**src/rtl/demux_pkg.sv**
```systemverilog
// rtl/demux_pkg.sv - shared constants for the 1:4 demux deserializer
//
// Purpose: channel count, channel-id width and the default word width used by
//          demux_deser4 and its round-robin arbiter.
// Ports:   none (package).

package demux_pkg;

  localparam int NUM_CH     = 4;
  localparam int CH_W       = 2;
  localparam int DEF_DATA_W = 8;

endpackage

```
**src/rtl/rr_arb4.sv**
```systemverilog
// rtl/rr_arb4.sv - combinational 4-way round-robin arbiter
//
// Purpose: picks the first requesting channel in the order last+1, last+2,
//          last+3, last+4 (mod 4). Holds no state; the caller keeps 'last'.
// Ports:
//   req       in   NUM_CH  request per channel
//   last      in   CH_W    previously granted channel
//   gnt_valid out  1       some channel is requesting
//   gnt_id    out  CH_W    granted channel (equals last when gnt_valid=0)

module rr_arb4
  import demux_pkg::*;
(
  input  logic [NUM_CH-1:0] req,
  input  logic [CH_W-1:0]   last,
  output logic              gnt_valid,
  output logic [CH_W-1:0]   gnt_id
);

  always_comb begin
    logic [CH_W-1:0] cand;
    gnt_valid = 1'b0;
    gnt_id    = last;
    cand      = last;
    // Walk from the farthest candidate to the nearest so the nearest
    // requester after 'last' overwrites and wins.
    for (int i = NUM_CH; i >= 1; i--) begin
      cand = last + CH_W'(i);
      if (req[cand]) begin
        gnt_valid = 1'b1;
        gnt_id    = cand;
      end
    end
  end

endmodule

```
**src/rtl/demux_deser4.sv**
```systemverilog
// rtl/demux_deser4.sv - per-channel deserializer behind a 1:4 bit demux
//
// Purpose: collects the bit stream demultiplexed onto y0..y3 (channel chosen by
//          sel) into one DATA_W word per channel, MSB first, and hands finished
//          words out through a single valid/ready output register, granting
//          channels round-robin. Bits arriving for a channel whose finished
//          word has not yet been taken are dropped and flagged in ovf.
// Ports:
//   clk        in   1       clock, rising edge
//   rst        in   1       asynchronous active-high reset
//   sel        in   CH_W    channel select of the demux
//   y0..y3     in   1       demux outputs; channel k bit is yk while sel==k
//   bit_valid  in   1       one bit transfer this cycle
//   out_data   out  DATA_W  assembled word
//   out_ch     out  CH_W    source channel of out_data
//   out_valid  out  1       out_data/out_ch valid
//   out_ready  in   1       downstream accept
//   ovf        out  NUM_CH  sticky per-channel overflow flags

module demux_deser4
  import demux_pkg::*;
#(
  parameter int DATA_W = DEF_DATA_W
) (
  input  logic              clk,
  input  logic              rst,
  input  logic [CH_W-1:0]   sel,
  input  logic              y0,
  input  logic              y1,
  input  logic              y2,
  input  logic              y3,
  input  logic              bit_valid,
  output logic [DATA_W-1:0] out_data,
  output logic [CH_W-1:0]   out_ch,
  output logic              out_valid,
  input  logic              out_ready,
  output logic [NUM_CH-1:0] ovf
);

  localparam int              CNT_W    = (DATA_W > 1) ? $clog2(DATA_W) : 1;
  localparam logic [CNT_W-1:0] CNT_LAST = CNT_W'(DATA_W - 1);

  logic [DATA_W-1:0] sr  [NUM_CH];
  logic [CNT_W-1:0]  cnt [NUM_CH];
  logic [NUM_CH-1:0] full;
  logic [CH_W-1:0]   last;

  logic [NUM_CH-1:0] yv;
  logic              bit_in;
  logic              accept;
  logic              drop;
  logic              out_free;
  logic              gnt_valid;
  logic [CH_W-1:0]   gnt_id;
  logic              take;

  assign yv     = {y3, y2, y1, y0};
  assign bit_in = yv[sel];

  // Both use the pre-edge full flag, so a channel being granted this edge
  // still rejects (and flags) a bit arriving on the same edge.
  assign accept = bit_valid & ~full[sel];
  assign drop   = bit_valid &  full[sel];

  assign out_free = ~out_valid | out_ready;
  assign take     = out_free & gnt_valid;

  rr_arb4 u_arb (
    .req       (full),
    .last      (last),
    .gnt_valid (gnt_valid),
    .gnt_id    (gnt_id)
  );

  // Channel state. An accepting channel has full=0 and a granted channel has
  // full=1, so the set and clear of full below never target the same bit.
  always_ff @(posedge clk or posedge rst) begin
    if (rst) begin
      for (int c = 0; c < NUM_CH; c++) begin
        sr[c]  <= '0;
        cnt[c] <= '0;
      end
      full <= '0;
      ovf  <= '0;
      last <= CH_W'(NUM_CH - 1);
    end else begin
      if (accept) begin
        sr[sel] <= {sr[sel][DATA_W-2:0], bit_in};
        if (cnt[sel] == CNT_LAST) begin
          cnt[sel]  <= '0;
          full[sel] <= 1'b1;
        end else begin
          cnt[sel] <= cnt[sel] + 1'b1;
        end
      end
      if (drop) begin
        ovf[sel] <= 1'b1;
      end
      if (take) begin
        full[gnt_id] <= 1'b0;
        last         <= gnt_id;
      end
    end
  end

  // Output register: data/channel only move when a new word is loaded, so
  // they hold steady while the downstream stalls.
  always_ff @(posedge clk or posedge rst) begin
    if (rst) begin
      out_data  <= '0;
      out_ch    <= '0;
      out_valid <= 1'b0;
    end else if (out_free) begin
      if (gnt_valid) begin
        out_data  <= sr[gnt_id];
        out_ch    <= gnt_id;
        out_valid <= 1'b1;
      end else begin
        out_valid <= 1'b0;
      end
    end
  end

endmodule
```
**config.mk**
```make
export PLATFORM = ihp-sg13g2
export DESIGN_NAME = demux_deser4
export DESIGN_NICKNAME = d
export VERILOG_FILES = /design/src/rtl/demux_pkg.sv /design/src/rtl/rr_arb4.sv /design/src/rtl/demux_deser4.sv
export SDC_FILE = /design/constraint.sdc
export NUM_CORES = 1
export LEC_CHECK = 0
export BUFFER_PORTS_ARGS = -buffer_cell sg13g2_buf_1
export CORE_MARGIN = 20
export CORE_UTILIZATION = 46
export DETAILED_ROUTE_END_ITERATION = 12
export GPL_TIMING_DRIVEN = 0
export HOLD_SLACK_MARGIN = 0.12
export PLACE_DENSITY = 0.65
export REMOVE_ABC_BUFFERS = 1
export SLEW_MARGIN = 5
export SYNTH_ARGS = -nofsm -noshare
export SYNTH_HDL_FRONTEND = slang
export SYNTH_SLANG_ARGS = --single-unit
```
**constraint.sdc**
```tcl
create_clock -name clk -period 2.1 [get_ports clk]
set_input_delay 0.315 -clock clk [delete_from_list [all_inputs] [get_ports clk]]
set_output_delay 0.315 -clock clk [all_outputs]
set_load 0.05 [all_outputs]
```
; Yosys cells after proc, flatten, opt, wreduce, memory -nomap -nowiden
; Index checks and enable logic that the tools add are counted.
[word_totals]
ff_bits = 65
latchBits = 0
ram_bits = 0
rom_bits = 0
in_bits = 10
output_inout_bits = 15
word_cells = 91
mem_count = 0
[op_classes]
addsub = 4
mul = 0
n_div = 0
n_lt_le_gt_ge = 11
n_eq_ne = 1
n_shift = 0
mux = 43
n_bitwise = 14
reduce_logical = 4
[op_table]
columns = cell, count
row1 = $bmux W8 S2, 2
row2 = $bwmux W32, 1
row3 = $mux W8, 3
row4 = $lt A2 B3 Y1 const B, 6
row5 = $demux W8 S2, 1
row6 = $mux W7, 2
row7 = $mux W1, 13
row8 = $and A12 B12 Y12, 1
row9 = $bmux W1 S2, 6
row10 = $bwmux W12, 1
row11 = $mux W12, 1
row12 = $mux W4, 3
row13 = $not A12 Y12, 1
row14 = $mux W3, 3
row15 = $or A4 B4 Y4, 2
row16 = $bmux W3 S2, 1
row17 = $demux W3 S2, 1
row18 = $ge A3 B3 Y1 const B, 2
row19 = $mux W2, 3
row20 = $not A2 Y3, 2
row21 = $add A2 B2 Y2 const B, 2
row22 = $and A4 B4 Y4, 1
row23 = $demux W1 S2, 2
row24 = $ge A2 B1 Y1 const B, 2
row25 = other kinds (10), 15

; Longest topological paths before layout
; Gate-level depths: netlist of the first run.
[logic_depth]
ltp_word = 13
depth_mapped = 8
depth_no_buf = 5

; Cells and area by module
; A second synthesis of the first run with hierarchy kept.
[unflattened]
cells_unflattened = 215
hier_area_um2 = 5640.8
[by_module_without_submodules]
columns = module, instances, cells_each, area_per_inst_um2, seq_area_each_um2
row1 = demux_deser4, 1, 201, 5486.6, 3184.3
row2 = rr_arb4, 1, 14, 154.2, 0.0

; Worst setup path after synthesis of the first run
; OpenSTA, ideal clock, no wires.
[synth_path]
path_type = input to register
start = in sel[0]
end = reg sr[0] in the netlist's numbering
setup_time_ps = 122
t_arrival_ps = 983
required_ps = 1978
slack_ps = 995
path_stages = 5
path_buffers = 2
path_cell_list = buf_4 nand3_1 nor2_2 buf_4 mux2_1
[synth_between]
elab_chain_len = 6
word_cells_on_any_way = 13
cone_classes = 2 x order compare / 7 x mux / 3 x bitwise / 1 x reduce/logical
[synth_lines]
columns = item, line
row1 = "start, declared", demux_deser4.sv:27  ; input logic [CH_W-1:0] sel,
row2 = $not A2 Y3 (not written as such), demux_deser4.sv:88  ; sr[sel] <= {sr[sel][DATA_W-2:0], bit_in};
row3 = $ge A3 B3 Y1 (not written as such) or $lt A3 B1 Y1 (tied branches), demux_deser4.sv:88
row4 = $logic_and A1 B1 Y1 (not written as such), demux_deser4.sv:88
row5 = $mux W8 (not written as such), demux_deser4.sv:88
row6 = $demux W8 S2, demux_deser4.sv:88
row7 = $bwmux W32, demux_deser4.sv:88
row8 = "end signal, assigned by index", demux_deser4.sv:88
row9 = "end, declared", demux_deser4.sv:43  ; logic [DATA_W-1:0] sr [NUM_CH];
; Parallel ways exist; a longest one is shown, timed or not. The select of a mux whose other input is x is not followed.
; A chain may end at the register's enable or synchronous reset.

; Worst setup path in the final report of the first run
[layout_path]
start = reg last[1]
end = reg out_data[6]
[layout_between]
elab_chain_len = 10
word_cells_on_any_way = 23
cone_classes = 3 x add/sub / 18 x mux / 1 x bitwise / 1 x reduce/logical
[layout_lines]
columns = item, line
row1 = "start, declared", demux_deser4.sv:46  ; logic [CH_W-1:0] last;
row2 = "start signal, assigned", demux_deser4.sv:85  ; last <= CH_W'(NUM_CH - 1);
row3 = "start signal, assigned", demux_deser4.sv:101  ; last <= gnt_id;
row4 = $add A2 B2 Y2, rr_arb4.sv:28  ; cand = last + CH_W'(i);
row5 = $bmux W1 S2, rr_arb4.sv:29  ; if (req[cand]) begin
row6 = $mux W1 (not written as such), rr_arb4.sv:29
row7 = $mux W2 (3 in a row), rr_arb4.sv:29
row8 = $not A2 Y3 (not written as such), demux_deser4.sv:115  ; out_data <= sr[gnt_id];
row9 = $bmux W8 S2, demux_deser4.sv:115
row10 = $mux W8 (not written as such) (2 in a row), demux_deser4.sv:115
row11 = "end signal, assigned", demux_deser4.sv:115
row12 = "end, declared", demux_deser4.sv:33  ; output logic [DATA_W-1:0] out_data,
; Parallel ways exist; a longest one is shown, timed or not. The select of a mux whose other input is x is not followed.

==> results.md, run 1 <==
* Status: finished, violations left
* Failing checks: max-fanout violations
* Number of CTS-inserted buffers at 17
* ANT nets after route at 0
* Vias in the first global route at 2,708
* Number of diodes at 0
* Library cell with the largest summed area after synthesis: sg13g2_dfrbpq_1
* Worst-Skew Late Latency at 0.33 ns
* Postcts setup bufs at 0
* IO Pins at 25
* Horizontal die dimension at 155 µm
* Biggest fanout along the worst timing path at 8
* Number of max-fanout violations in the final report at 1
* H-tree levels at 4
* Root buffer cell: sg13g2_buf_4
* Placed wire-length estimate at 8110 µm
* Number of cells traversed by the worst hold path at 3
* Total congestion overflow after global routing at 0
* Worst min-delay path class: in2reg
* Number of nets in the layout at 382
* Hold EP: out_valid
* Count of standard-cell rows at 29
* Number of antenna violations at the first check in global routing at 0
* Floorplan core area at 0.0126 mm²
* Metal2 Wirelength at 5590 µm
* Worst reg2reg path endpoint: out_data[6]
* Area delta synth->final at 9.71%
* Max Clk Rate at 0.555 GHz
* PnR Total Power at 0.00521 W
* Fin crit period at 1.80 ns
* Number of tap cells inserted at 0
* Number of maximum-capacitance constraint violations at 0
* Worst slew margin relative to its limit at 74.4%
* Part of the Yosys area used for sequential elements at 52.1%
* Worst Setup Slack post-DPL at 0.00800 ns
* Critical path data arrival time at 2.02 ns
* CTS clk-pin slew, worst paths at 0.03 ns
* Count of unique library cells instantiated by Yosys at 31
* CTS max path bufs at 2
* Unrepaired setup endpoints after global routing: false
* Total number of clock tree sinks at 65
* Source of the worst hold timing path: out_ready
* Cts repair resizes at 0
* Proportion of netlist area held by the largest area contributor at 52.1%
* Fin area at 0.00671 mm²
* Detailed-router iteration count before antenna repair at 4
* Starting utilization of the core area at 48.6%
* Routed wire length on Metal4 at 522 µm
* Die area at 0.0241 mm²
* Critical path start-end classification: reg2reg
* Via count at 2,609
* Worst Skew at 0.00338 ns
* Fraction of final layout cells sized beyond drive strength 1 at 5.97%
* DRT iter0 DRCs at 191
* Via-per-instance ratio at 6.78
* Fin crit share at 85.8%
* Cts-stage hold buffer count at 0
* Total routing resource utilization after global routing at 6.72%
* Static leakage power at 404 nW
* Slack of the worst reg-to-reg path at 0.30 ns
* Synth Instances at 312
* Drt wl/cell at 29.2 µm
* Final-layout worst hold slack at 0.190 ns
* Die extent in y at 155 µm
* Cells taking the most area after synthesis: sg13g2_dfrbpq_1 52%, sg13g2_mux4_1 6.9%, sg13g2_mux2_1 5.0%
* Final wirelength at 11,200 µm
* Post-synthesis instance area at 0.00611 mm²
* Final worst setup slack at 0.297 ns
* Wire length of the first global-routing pass at 17,800 µm
* Peak ir drop on the vdd network at 9040 µV
* Maximum number of pins on one net before global-route repair at 17
* IO Port Bufs at 24
* Register-to-Register Path Depth at 6
* Endpoint kind of the worst setup timing path: register
* Final setup violation count at 0
* Hold Vio Cnt, Final at 0
* Final weighted congestion of routability-driven global placement at 0.490
* Instance area after placement at 0.00623 mm²
* Startpoint type of the worst setup path: register
* Total Metal3 wirelength after detailed routing at 5130 µm
* Post-synthesis register bit count at 65
* CTS tree: built
* Cell area power density at 778 mW/mm²
* RR Startpoint: last[1]
* Post-route DRC at 0
* Avg Synthesized Cell Area at 19.6 µm²
* Worst slew pin tran at 0.642 ns
* Max-slew violation count at 0
* Critical Path RT at 2.32 ns
* Yosys warnings at 1
## worst max-delay path by stage
stage / slack [ns] / end / startpoint
3_3_place_gp: -0.07 / ovf[1] / rst
5_1_grt: 0.16 / cnt[10] / sel[1]
4_1_cts: 0.33 / sr[25] / sel[1]
2_1_floorplan: 0.44 / cnt[0] / rst
3_5_place_dp: 0.008 / cnt[9] / sel[1]
6_report: 0.30 / out_data[6] / last[1]
## sequential cells by signal (all words and copies together), names as in the netlist
| signal | count |
|---|---|
| sr | 32 |
| cnt | 12 |
| out_data | 8 |
| full | 4 |
| ovf | 4 |
| last | 2 |
| out_ch | 2 |
| out_valid | 1 |
## metrics by stage
step	utilization, %	std cells	TNS [ns]
2_1_floorplan	-	287	0
3_3_place_gp	47.1	311	-3.71
3_5_place_dp	49.6	353	0
4_1_cts	53.3	385	0
5_1_grt	53.3	385	0
6_report	53.3	385	0
## synthesized netlist by cell type
master	n
sg13g2_nor3_1	1
sg13g2_nand2b_1	4
sg13g2_nor3_2	3
sg13g2_nor2_1	11
sg13g2_nand4_1	3
sg13g2_nor2_2	1
sg13g2_nor2b_1	3
sg13g2_mux2_1	17
sg13g2_mux4_1	11
sg13g2_inv_1	23
sg13g2_a221oi_1	8
sg13g2_xor2_1	5
sg13g2_nand3b_1	2
sg13g2_xnor2_1	1
sg13g2_a21o_1	17
sg13g2_dfrbpq_1	65
sg13g2_a22oi_1	3
sg13g2_a21oi_1	22
sg13g2_buf_8	8
sg13g2_or3_1	8
sg13g2_nand3_1	18
sg13g2_or2_1	2
sg13g2_nand2_1	25
sg13g2_nand2_2	1
sg13g2_and2_1	10
sg13g2_buf_1	3
sg13g2_buf_4	4
sg13g2_nor4_2	1
sg13g2_and3_1	2
sg13g2_buf_2	10
sg13g2_o21ai_1	20
## cell type report
class                           count  area [µm²]
Clock buffer                       17         392
Inverter                           23         125
Multi-Input combinational cell    199        2440
Timing Repair Buffer               66         479
Clock inverter                     15        81.6
Sequential cell                    65        3180
Fill cell                         688        5870
## placed cells by master (no fill, tap or decap), drive strengths merged
master	synthesis	routed
mux4	11	11
or3	8	8
dfrbpq	65	65
nor2	12	12
inv	23	38
a21o	17	17
mux2	17	17
a21oi	22	22
xor2	5	5
a221oi	8	8
o21ai	20	20
and3	2	2
nand2b	4	4
nor3	4	4
nand4	3	3
nand3	18	18
nor2b	3	3
and2	10	10
or2	2	2
buf	25	83
nand3b	2	2
a22oi	3	3
nand2	26	26
nor4	1	1
xnor2	1	1
## worst max-delay path, cell delays in order, from the launching register on
cell             delay [ns]
sg13g2_dfrbpq_1        0.26
sg13g2_mux2_1          0.20
sg13g2_nand2_1         0.10
sg13g2_buf_1           0.22
sg13g2_nand4_1         0.59
sg13g2_a21oi_1         0.20
sg13g2_or3_1           0.13
## per-layer routing
metal / vias to the layer above / part of all wire [%] / track usage [%]
Metal4: 2 / 4.6 / 0.288
Metal1: 1291 / - / -
Metal5: - / 0.0089 / 0
Metal2: 1238 / 50 / 16.8
Metal3: 78 / 46 / 10.6
## cells by family after synthesis
| family | synth area share (%) |
|---|---|
| AOI/OAI and AO/OA | 12.2 |
| xor gates and xnor gates | 1.42 |
| buffers and inverters | 7.93 |
| DFF | 52.1 |
| muxes | 11.9 |
| and+or+nand+nor | 14.5 |
## report_power, final
group	switching (W)	internal, W
Sequential	0.000232	0.00244
Combinational	0.000945	0.000628
Clock	0.000372	0.000595
No activity file was read; power rests on OpenSTA's default activity.
==> run 2: changes to the inputs <==
--- a/config.mk
+++ b/config.mk
@@ -7,11 +7,10 @@
 export LEC_CHECK = 0
 export BUFFER_PORTS_ARGS = -buffer_cell sg13g2_buf_1
 export CORE_MARGIN = 20
-export CORE_UTILIZATION = 46
+export CORE_UTILIZATION = 35
 export DETAILED_ROUTE_END_ITERATION = 12
 export GPL_TIMING_DRIVEN = 0
 export HOLD_SLACK_MARGIN = 0.12
-export PLACE_DENSITY = 0.65
 export REMOVE_ABC_BUFFERS = 1
 export SLEW_MARGIN = 5
 export SYNTH_ARGS = -nofsm -noshare
==> run 2 against run 1 <==
The run still ends with max-fanout violations unresolved. Non-clock buffer count shrank 3. Final area decreased by 0.32%. Critical path depth is the same. Critical path type unchanged.
==> results.md, run 2 (synthesis gave the netlist of run 1 again) <==
* Number of tap cells inserted at 0
* Total net switching power at 0.00158 W
* IO Pins at 25
* Metal3 Track Usage GR at 8.51%
* Number of diodes at 0
* ANT nets after route at 0
* Metal4 track demand over resource in global routing at 0.0779%
* Max-slew violation count at 0
* Number of max-fanout violations in the final report at 1
* Cts repair resizes at 0
* Postcts setup bufs at 0
* Floorplan core area at 0.0169 mm²
* Status: finished, violations left
* Post-route DRC at 0
* Total routing resource utilization after global routing at 5.61%
* GR Layer Usage Metal2 at 14.6%
* Portion of total power attributed to the clock network at 18.4%
* Peak ir drop on the vdd network at 4790 µV
* Final wirelength at 11,700 µm
* Horizontal die dimension at 172 µm
* Hold Vio Cnt, Final at 0
* Fraction of final layout cells sized beyond drive strength 1 at 6.02%
* Number of CTS-inserted buffers at 17
* Critical Path RT at 2.32 ns
* Proportion of total power due to net switching at 30.1%
* PnR Total Power at 0.00524 W
* Die area at 0.0296 mm²
* Top library cells by usage in the layout, fill and taps aside: 65 x sg13g2_dfrbpq_1, 63 x sg13g2_buf_1, 38 x sg13g2_inv_1
* Relative contribution of sequential cells to total power at 51.0%
* Number of antenna violations at the first check in global routing at 0
* Count of filler cells inserted in the layout at 1,058
* Static leakage power at 668 nW
* Count of standard-cell rows at 34
* Detailed-router iteration count before antenna repair at 4
* Die extent in y at 172 µm
* Register-to-Register Path Depth at 6
* CTS tree: built
* Registers with the most flip-flops: sr x32, cnt x12, out_data x8
* Starting utilization of the core area at 36.2%
* Leading cell type in the layout, fill and taps excluded: sg13g2_dfrbpq_1
* Worst-Skew Late Latency at 0.33 ns
* Placed wire-length estimate at 8400 µm
* Number of maximum-capacitance constraint violations at 0
* Flip-flop count of the largest register, all copies and words added at 32
* Root buffer cell: sg13g2_buf_4
* Final setup violation count at 0
* Worst slew pin tran at 0.608 ns
* Unrepaired setup endpoints after global routing: false
* Setup TNS after final layout at 0 ns
* Footprint of the multi-input gates at 0.00244 mm²
* Internal power summed over all cells at 0.00366 W
* Failing checks: max-fanout violations
* Endpoint kind of the worst setup timing path: register
* Total number of clock tree sinks at 65
* Number of cells traversed by the worst hold path at 3
* Worst min-delay path class: in2reg
* CTS max path bufs at 2
* Cts-stage hold buffer count at 0
* Layer with the highest usage after global routing: Metal2
* Final weighted congestion of routability-driven global placement at 0.458
* Cell area power density at 784 mW/mm²
* Fin crit share at 85.0%
* Via count at 2,560
* IO Port Bufs at 24
* Share of power burned in combinational logic at 30.5%
* Critical path data arrival time at 2.00 ns
* Hold EP: out_valid
* DRT iter0 DRCs at 161
* Via-per-instance ratio at 6.70
* Startpoint type of the worst setup path: register
* Largest reg by FF count: sr
* Total congestion overflow after global routing at 0
* CTS clk-pin slew, worst paths at 0.03 ns
* Wire length of the first global-routing pass at 18,100 µm
* Drt wl/cell at 30.5 µm
* Sequential Area at 0.00318 mm²
* Slack of the worst reg-to-reg path at 0.31 ns
* Number of nets in the layout at 379
* RR Startpoint: last[1]
* Maximum number of pins on one net before global-route repair at 17
* Area delta synth->final at 9.35%
* Worst slew margin relative to its limit at 75.8%
* Max Clk Rate at 0.560 GHz
* Vias in the first global route at 2,614
* Fin crit period at 1.79 ns
* Worst Skew at 0.00414 ns
* Source of the worst hold timing path: out_ready
* Biggest fanout along the worst timing path at 8
* Critical path start-end classification: reg2reg
* H-tree levels at 4
* Worst reg2reg path endpoint: out_data[1]
[run 2: changes by cell type in the layout (fill, tap and decap cells not counted)]
cell	change
sg13g2_buf_1	-3
[run 2: worst max-delay path: stages (launching register included)]
cell             delay, ns
sg13g2_dfrbpq_1       0.26
sg13g2_mux2_1         0.19
sg13g2_nand2_1        0.10
sg13g2_buf_1          0.22
sg13g2_nand4_1        0.57
sg13g2_a21oi_1        0.20
sg13g2_or3_1          0.12
[run 2: area by class of cell]
class / count / share of cell area (%)
Inverter: 23 / 1.87
Clock buffer: 17 / 5.86
Timing Repair Buffer: 63 / 6.84
Clock inverter: 15 / 1.22
Sequential cell: 65 / 47.6
Multi-Input combinational cell: 199 / 36.6
[run 2: worst max path at each step]
stage | from | to | slack [ns] | cells past startpoint
after CTS | last[1] | out_data[1] | 0.28 | 6
after global placement | rst | ovf[0] | -0.06 | 2
after global routing | last[1] | out_data[7] | 0.14 | 6
final | last[1] | out_data[1] | 0.31 | 6
after detailed placement | sel[0] | sr[18] | 0.07 | 9
after floorplan | rst | cnt[0] | 0.44 | 1
[run 2: power by group through the flow]
stage,combinational [W],clock [W],sequential (W)
after CTS,0.00160,0.000981,0.00268
after detailed placement,0.00159,0,0.00269
after floorplan,0.000948,0,0.00280
final,0.00160,0.000966,0.00267
after global routing,0.00174,0.00104,0.00271
after global placement,0.00146,0,0.00268
[run 2: routing by layer]
layer	share of wire, %	wire length, µm
Metal2	54	6260
Metal4	2.6	305
Metal3	44	5080
Metal5	0.14	16
[run 2: metrics by stage]
| step | setup WS (ns) | hold WS (ns) | instances | utilization [%] | cell area (µm²) |
|---|---|---|---|---|---|
| floorplan | 0.440 | 0.255 | 287 | - | 5750 |
| global placement | -0.0551 | 0.267 | 311 | 35.1 | 5930 |
| detailed placement | 0.0748 | 0.271 | 350 | 36.7 | 6210 |
| CTS | 0.284 | 0.174 | 382 | 39.5 | 6680 |
| global route | 0.144 | 0.174 | 382 | 39.5 | 6680 |
| finish | 0.314 | 0.190 | 382 | 39.5 | 6680 |
==> run 3: changes to the inputs <==
--- a/config.mk
+++ b/config.mk
@@ -7,7 +7,7 @@
 export LEC_CHECK = 0
 export BUFFER_PORTS_ARGS = -buffer_cell sg13g2_buf_1
 export CORE_MARGIN = 20
-export CORE_UTILIZATION = 35
+export CORE_UTILIZATION = 45
 export DETAILED_ROUTE_END_ITERATION = 12
 export GPL_TIMING_DRIVEN = 0
 export HOLD_SLACK_MARGIN = 0.12
==> run 3 against run 2 <==
Critical path type unchanged. Combinational power is essentially flat. Largest cell class unchanged. Cell count grew 1.0%. Utilization grew 11 points. The flow still finishes with violations (max-fanout violations). Critical path depth is the same.
==> results.md, run 3 (synthesis gave the netlist of run 1 again) <==
* Cts-stage hold buffer count at 0
* Root buffer cell: sg13g2_buf_4
* Number of cells traversed by the worst hold path at 3
* Fin crit share at 83.8%
* Fraction of final layout cells sized beyond drive strength 1 at 5.96%
* Vias in the first global route at 2,655
* Final wirelength at 10,800 µm
* RR Startpoint: last[1]
* ANT nets after route at 0
* Final setup violation count at 0
* Worst Skew at 0.00338 ns
* Leading cell type in the layout, fill and taps excluded: sg13g2_buf_1
* Wire length of the first global-routing pass at 17,000 µm
* Die extent in y at 157 µm
* Cts repair resizes at 0
* Via count at 2,505
* Via-per-instance ratio at 6.49
* Registers with the most flip-flops: sr x32, cnt x12, out_data x8
* Max-slew violation count at 0
* Critical path start-end classification: reg2reg
* Number of nets in the layout at 383
* Crit-path cells: mux2_1, nand2_1, buf_1, nand4_1, a21oi_1, or3_1
* Count of filler cells inserted in the layout at 732
* CTS max path bufs at 2
* Worst-Skew Late Latency at 0.33 ns
* CTS tree: built
* Hold EP: out_valid
* Drt wl/cell at 27.9 µm
* DRT iter0 DRCs at 116
* Worst Setup SP: last[1]
* Critical Path RT at 2.31 ns
* Number of antenna violations at the first check in global routing at 0
* Total number of clock tree sinks at 65
* Hold Vio Cnt, Final at 0
* Postcts setup bufs at 0
* Floorplan core area at 0.0132 mm²
* Placed wire-length estimate at 7930 µm
* Horizontal die dimension at 157 µm
* Top library cells by usage in the layout, fill and taps aside: 67 x sg13g2_buf_1, 65 x sg13g2_dfrbpq_1, 38 x sg13g2_inv_1
* Number of tap cells inserted at 0
* Post-route DRC at 0
* Slack of the worst reg-to-reg path at 0.34 ns
* Area delta synth->final at 9.82%
* Biggest fanout along the worst timing path at 8
* Status: finished, violations left
* Failing checks: max-fanout violations
* CTS clk-pin slew, worst paths at 0.03 ns
* Worst Setup Slack post-DPL at 0.0231 ns
* H-tree levels at 4
* Count of standard-cell rows at 30
* Critical path data arrival time at 1.97 ns
* Endpoint kind of the worst setup timing path: register
* IO Pins at 25
* Maximum number of pins on one net before global-route repair at 17
* Detailed-router iteration count before antenna repair at 4
* Final-layout worst hold slack at 0.192 ns
* Number of diodes at 0
* Crit path largest cell delay at 0.57 ns
* Fin crit period at 1.76 ns
* Largest reg by FF count: sr
* Worst path slowest cell: sg13g2_nand4_1
* Cell area power density at 777 mW/mm²
* Static leakage power at 442 nW
* End-of-flow core utilization at 51.0%
* Max Clk Rate at 0.568 GHz
* Worst slew pin tran at 0.614 ns
* Worst reg2reg path endpoint: out_data[6]
* Source of the worst hold timing path: out_ready
* Final worst setup slack at 0.340 ns
* Starting utilization of the core area at 46.4%
* Number of max-fanout violations in the final report at 1
* Number of maximum-capacitance constraint violations at 0
* Die area at 0.0245 mm²
* Peak ir drop on the vdd network at 10,200 µV
* Register-to-Register Path Depth at 6
* Setup TNS after final layout at 0 ns
* Total congestion overflow after global routing at 0
* Final weighted congestion of routability-driven global placement at 0.478
* Number of CTS-inserted buffers at 17
* IO Port Bufs at 24
* Unrepaired setup endpoints after global routing: false
* Total routing resource utilization after global routing at 6.26%
* PnR Total Power at 0.00521 W
* Flip-flop count of the largest register, all copies and words added at 32
* Worst min-delay path class: in2reg
* Startpoint type of the worst setup path: register
* Worst slew margin relative to its limit at 75.5%
-- run 3: changes by cell type in the layout (fill, tap and decap cells not counted), sizes merged --
cell | previous run | this run
buf | 80 | 84
-- run 3: area by class of cell --
class                      count  area, µm²  area share [%]
sequential                    65       3180            47.4
inverter                      23        125            1.86
clock buffer                  17        392            5.84
multi-input combinational    199       2440            36.4
clock inverter                15       81.6            1.22
timing repair buffer          67        486            7.24
-- run 3: worst max path at each step --
stage | slack [ns] | end | depth (start not counted)
global route | 0.21 | sr[20] | 9
global placement | -0.05 | ovf[1] | 2
finish | 0.34 | out_data[6] | 6
CTS | 0.35 | out_data[6] | 6
floorplan | 0.44 | cnt[0] | 1
detailed placement | 0.02 | sr[20] | 9
-- run 3: report_power, final --
| group | switching, W | internal [W] |
|---|---|---|
| logic | 0.000944 | 0.000634 |
| clock network | 0.000372 | 0.000594 |
| registers | 0.000229 | 0.00244 |
| total | 0.00154 | 0.00367 |
-- run 3: routing by layer --
metal	wire [µm]	GRT usage, %	part of all wire [%]
Metal2	5560	14.9	52
Metal3	4950	10.5	46
Metal4	242	0.152	2.3
Metal5	0	0	0
-- run 3: critical path: cells and delay by family, from the launching register on --
family | cells | cell delay [ns]
muxes | 1 | 0.19
AOI/OAI and AO/OA | 1 | 0.18
and+or+nand+nor | 3 | 0.78
DFF | 1 | 0.26
buffers and inverters | 1 | 0.22
-- run 3: through the flow --
stage	cell area [µm²]	std cells
after global routing	6710	386
after CTS	6710	386
final	6710	386
after global placement	5930	311
after floorplan	5750	287
after detailed placement	6240	354
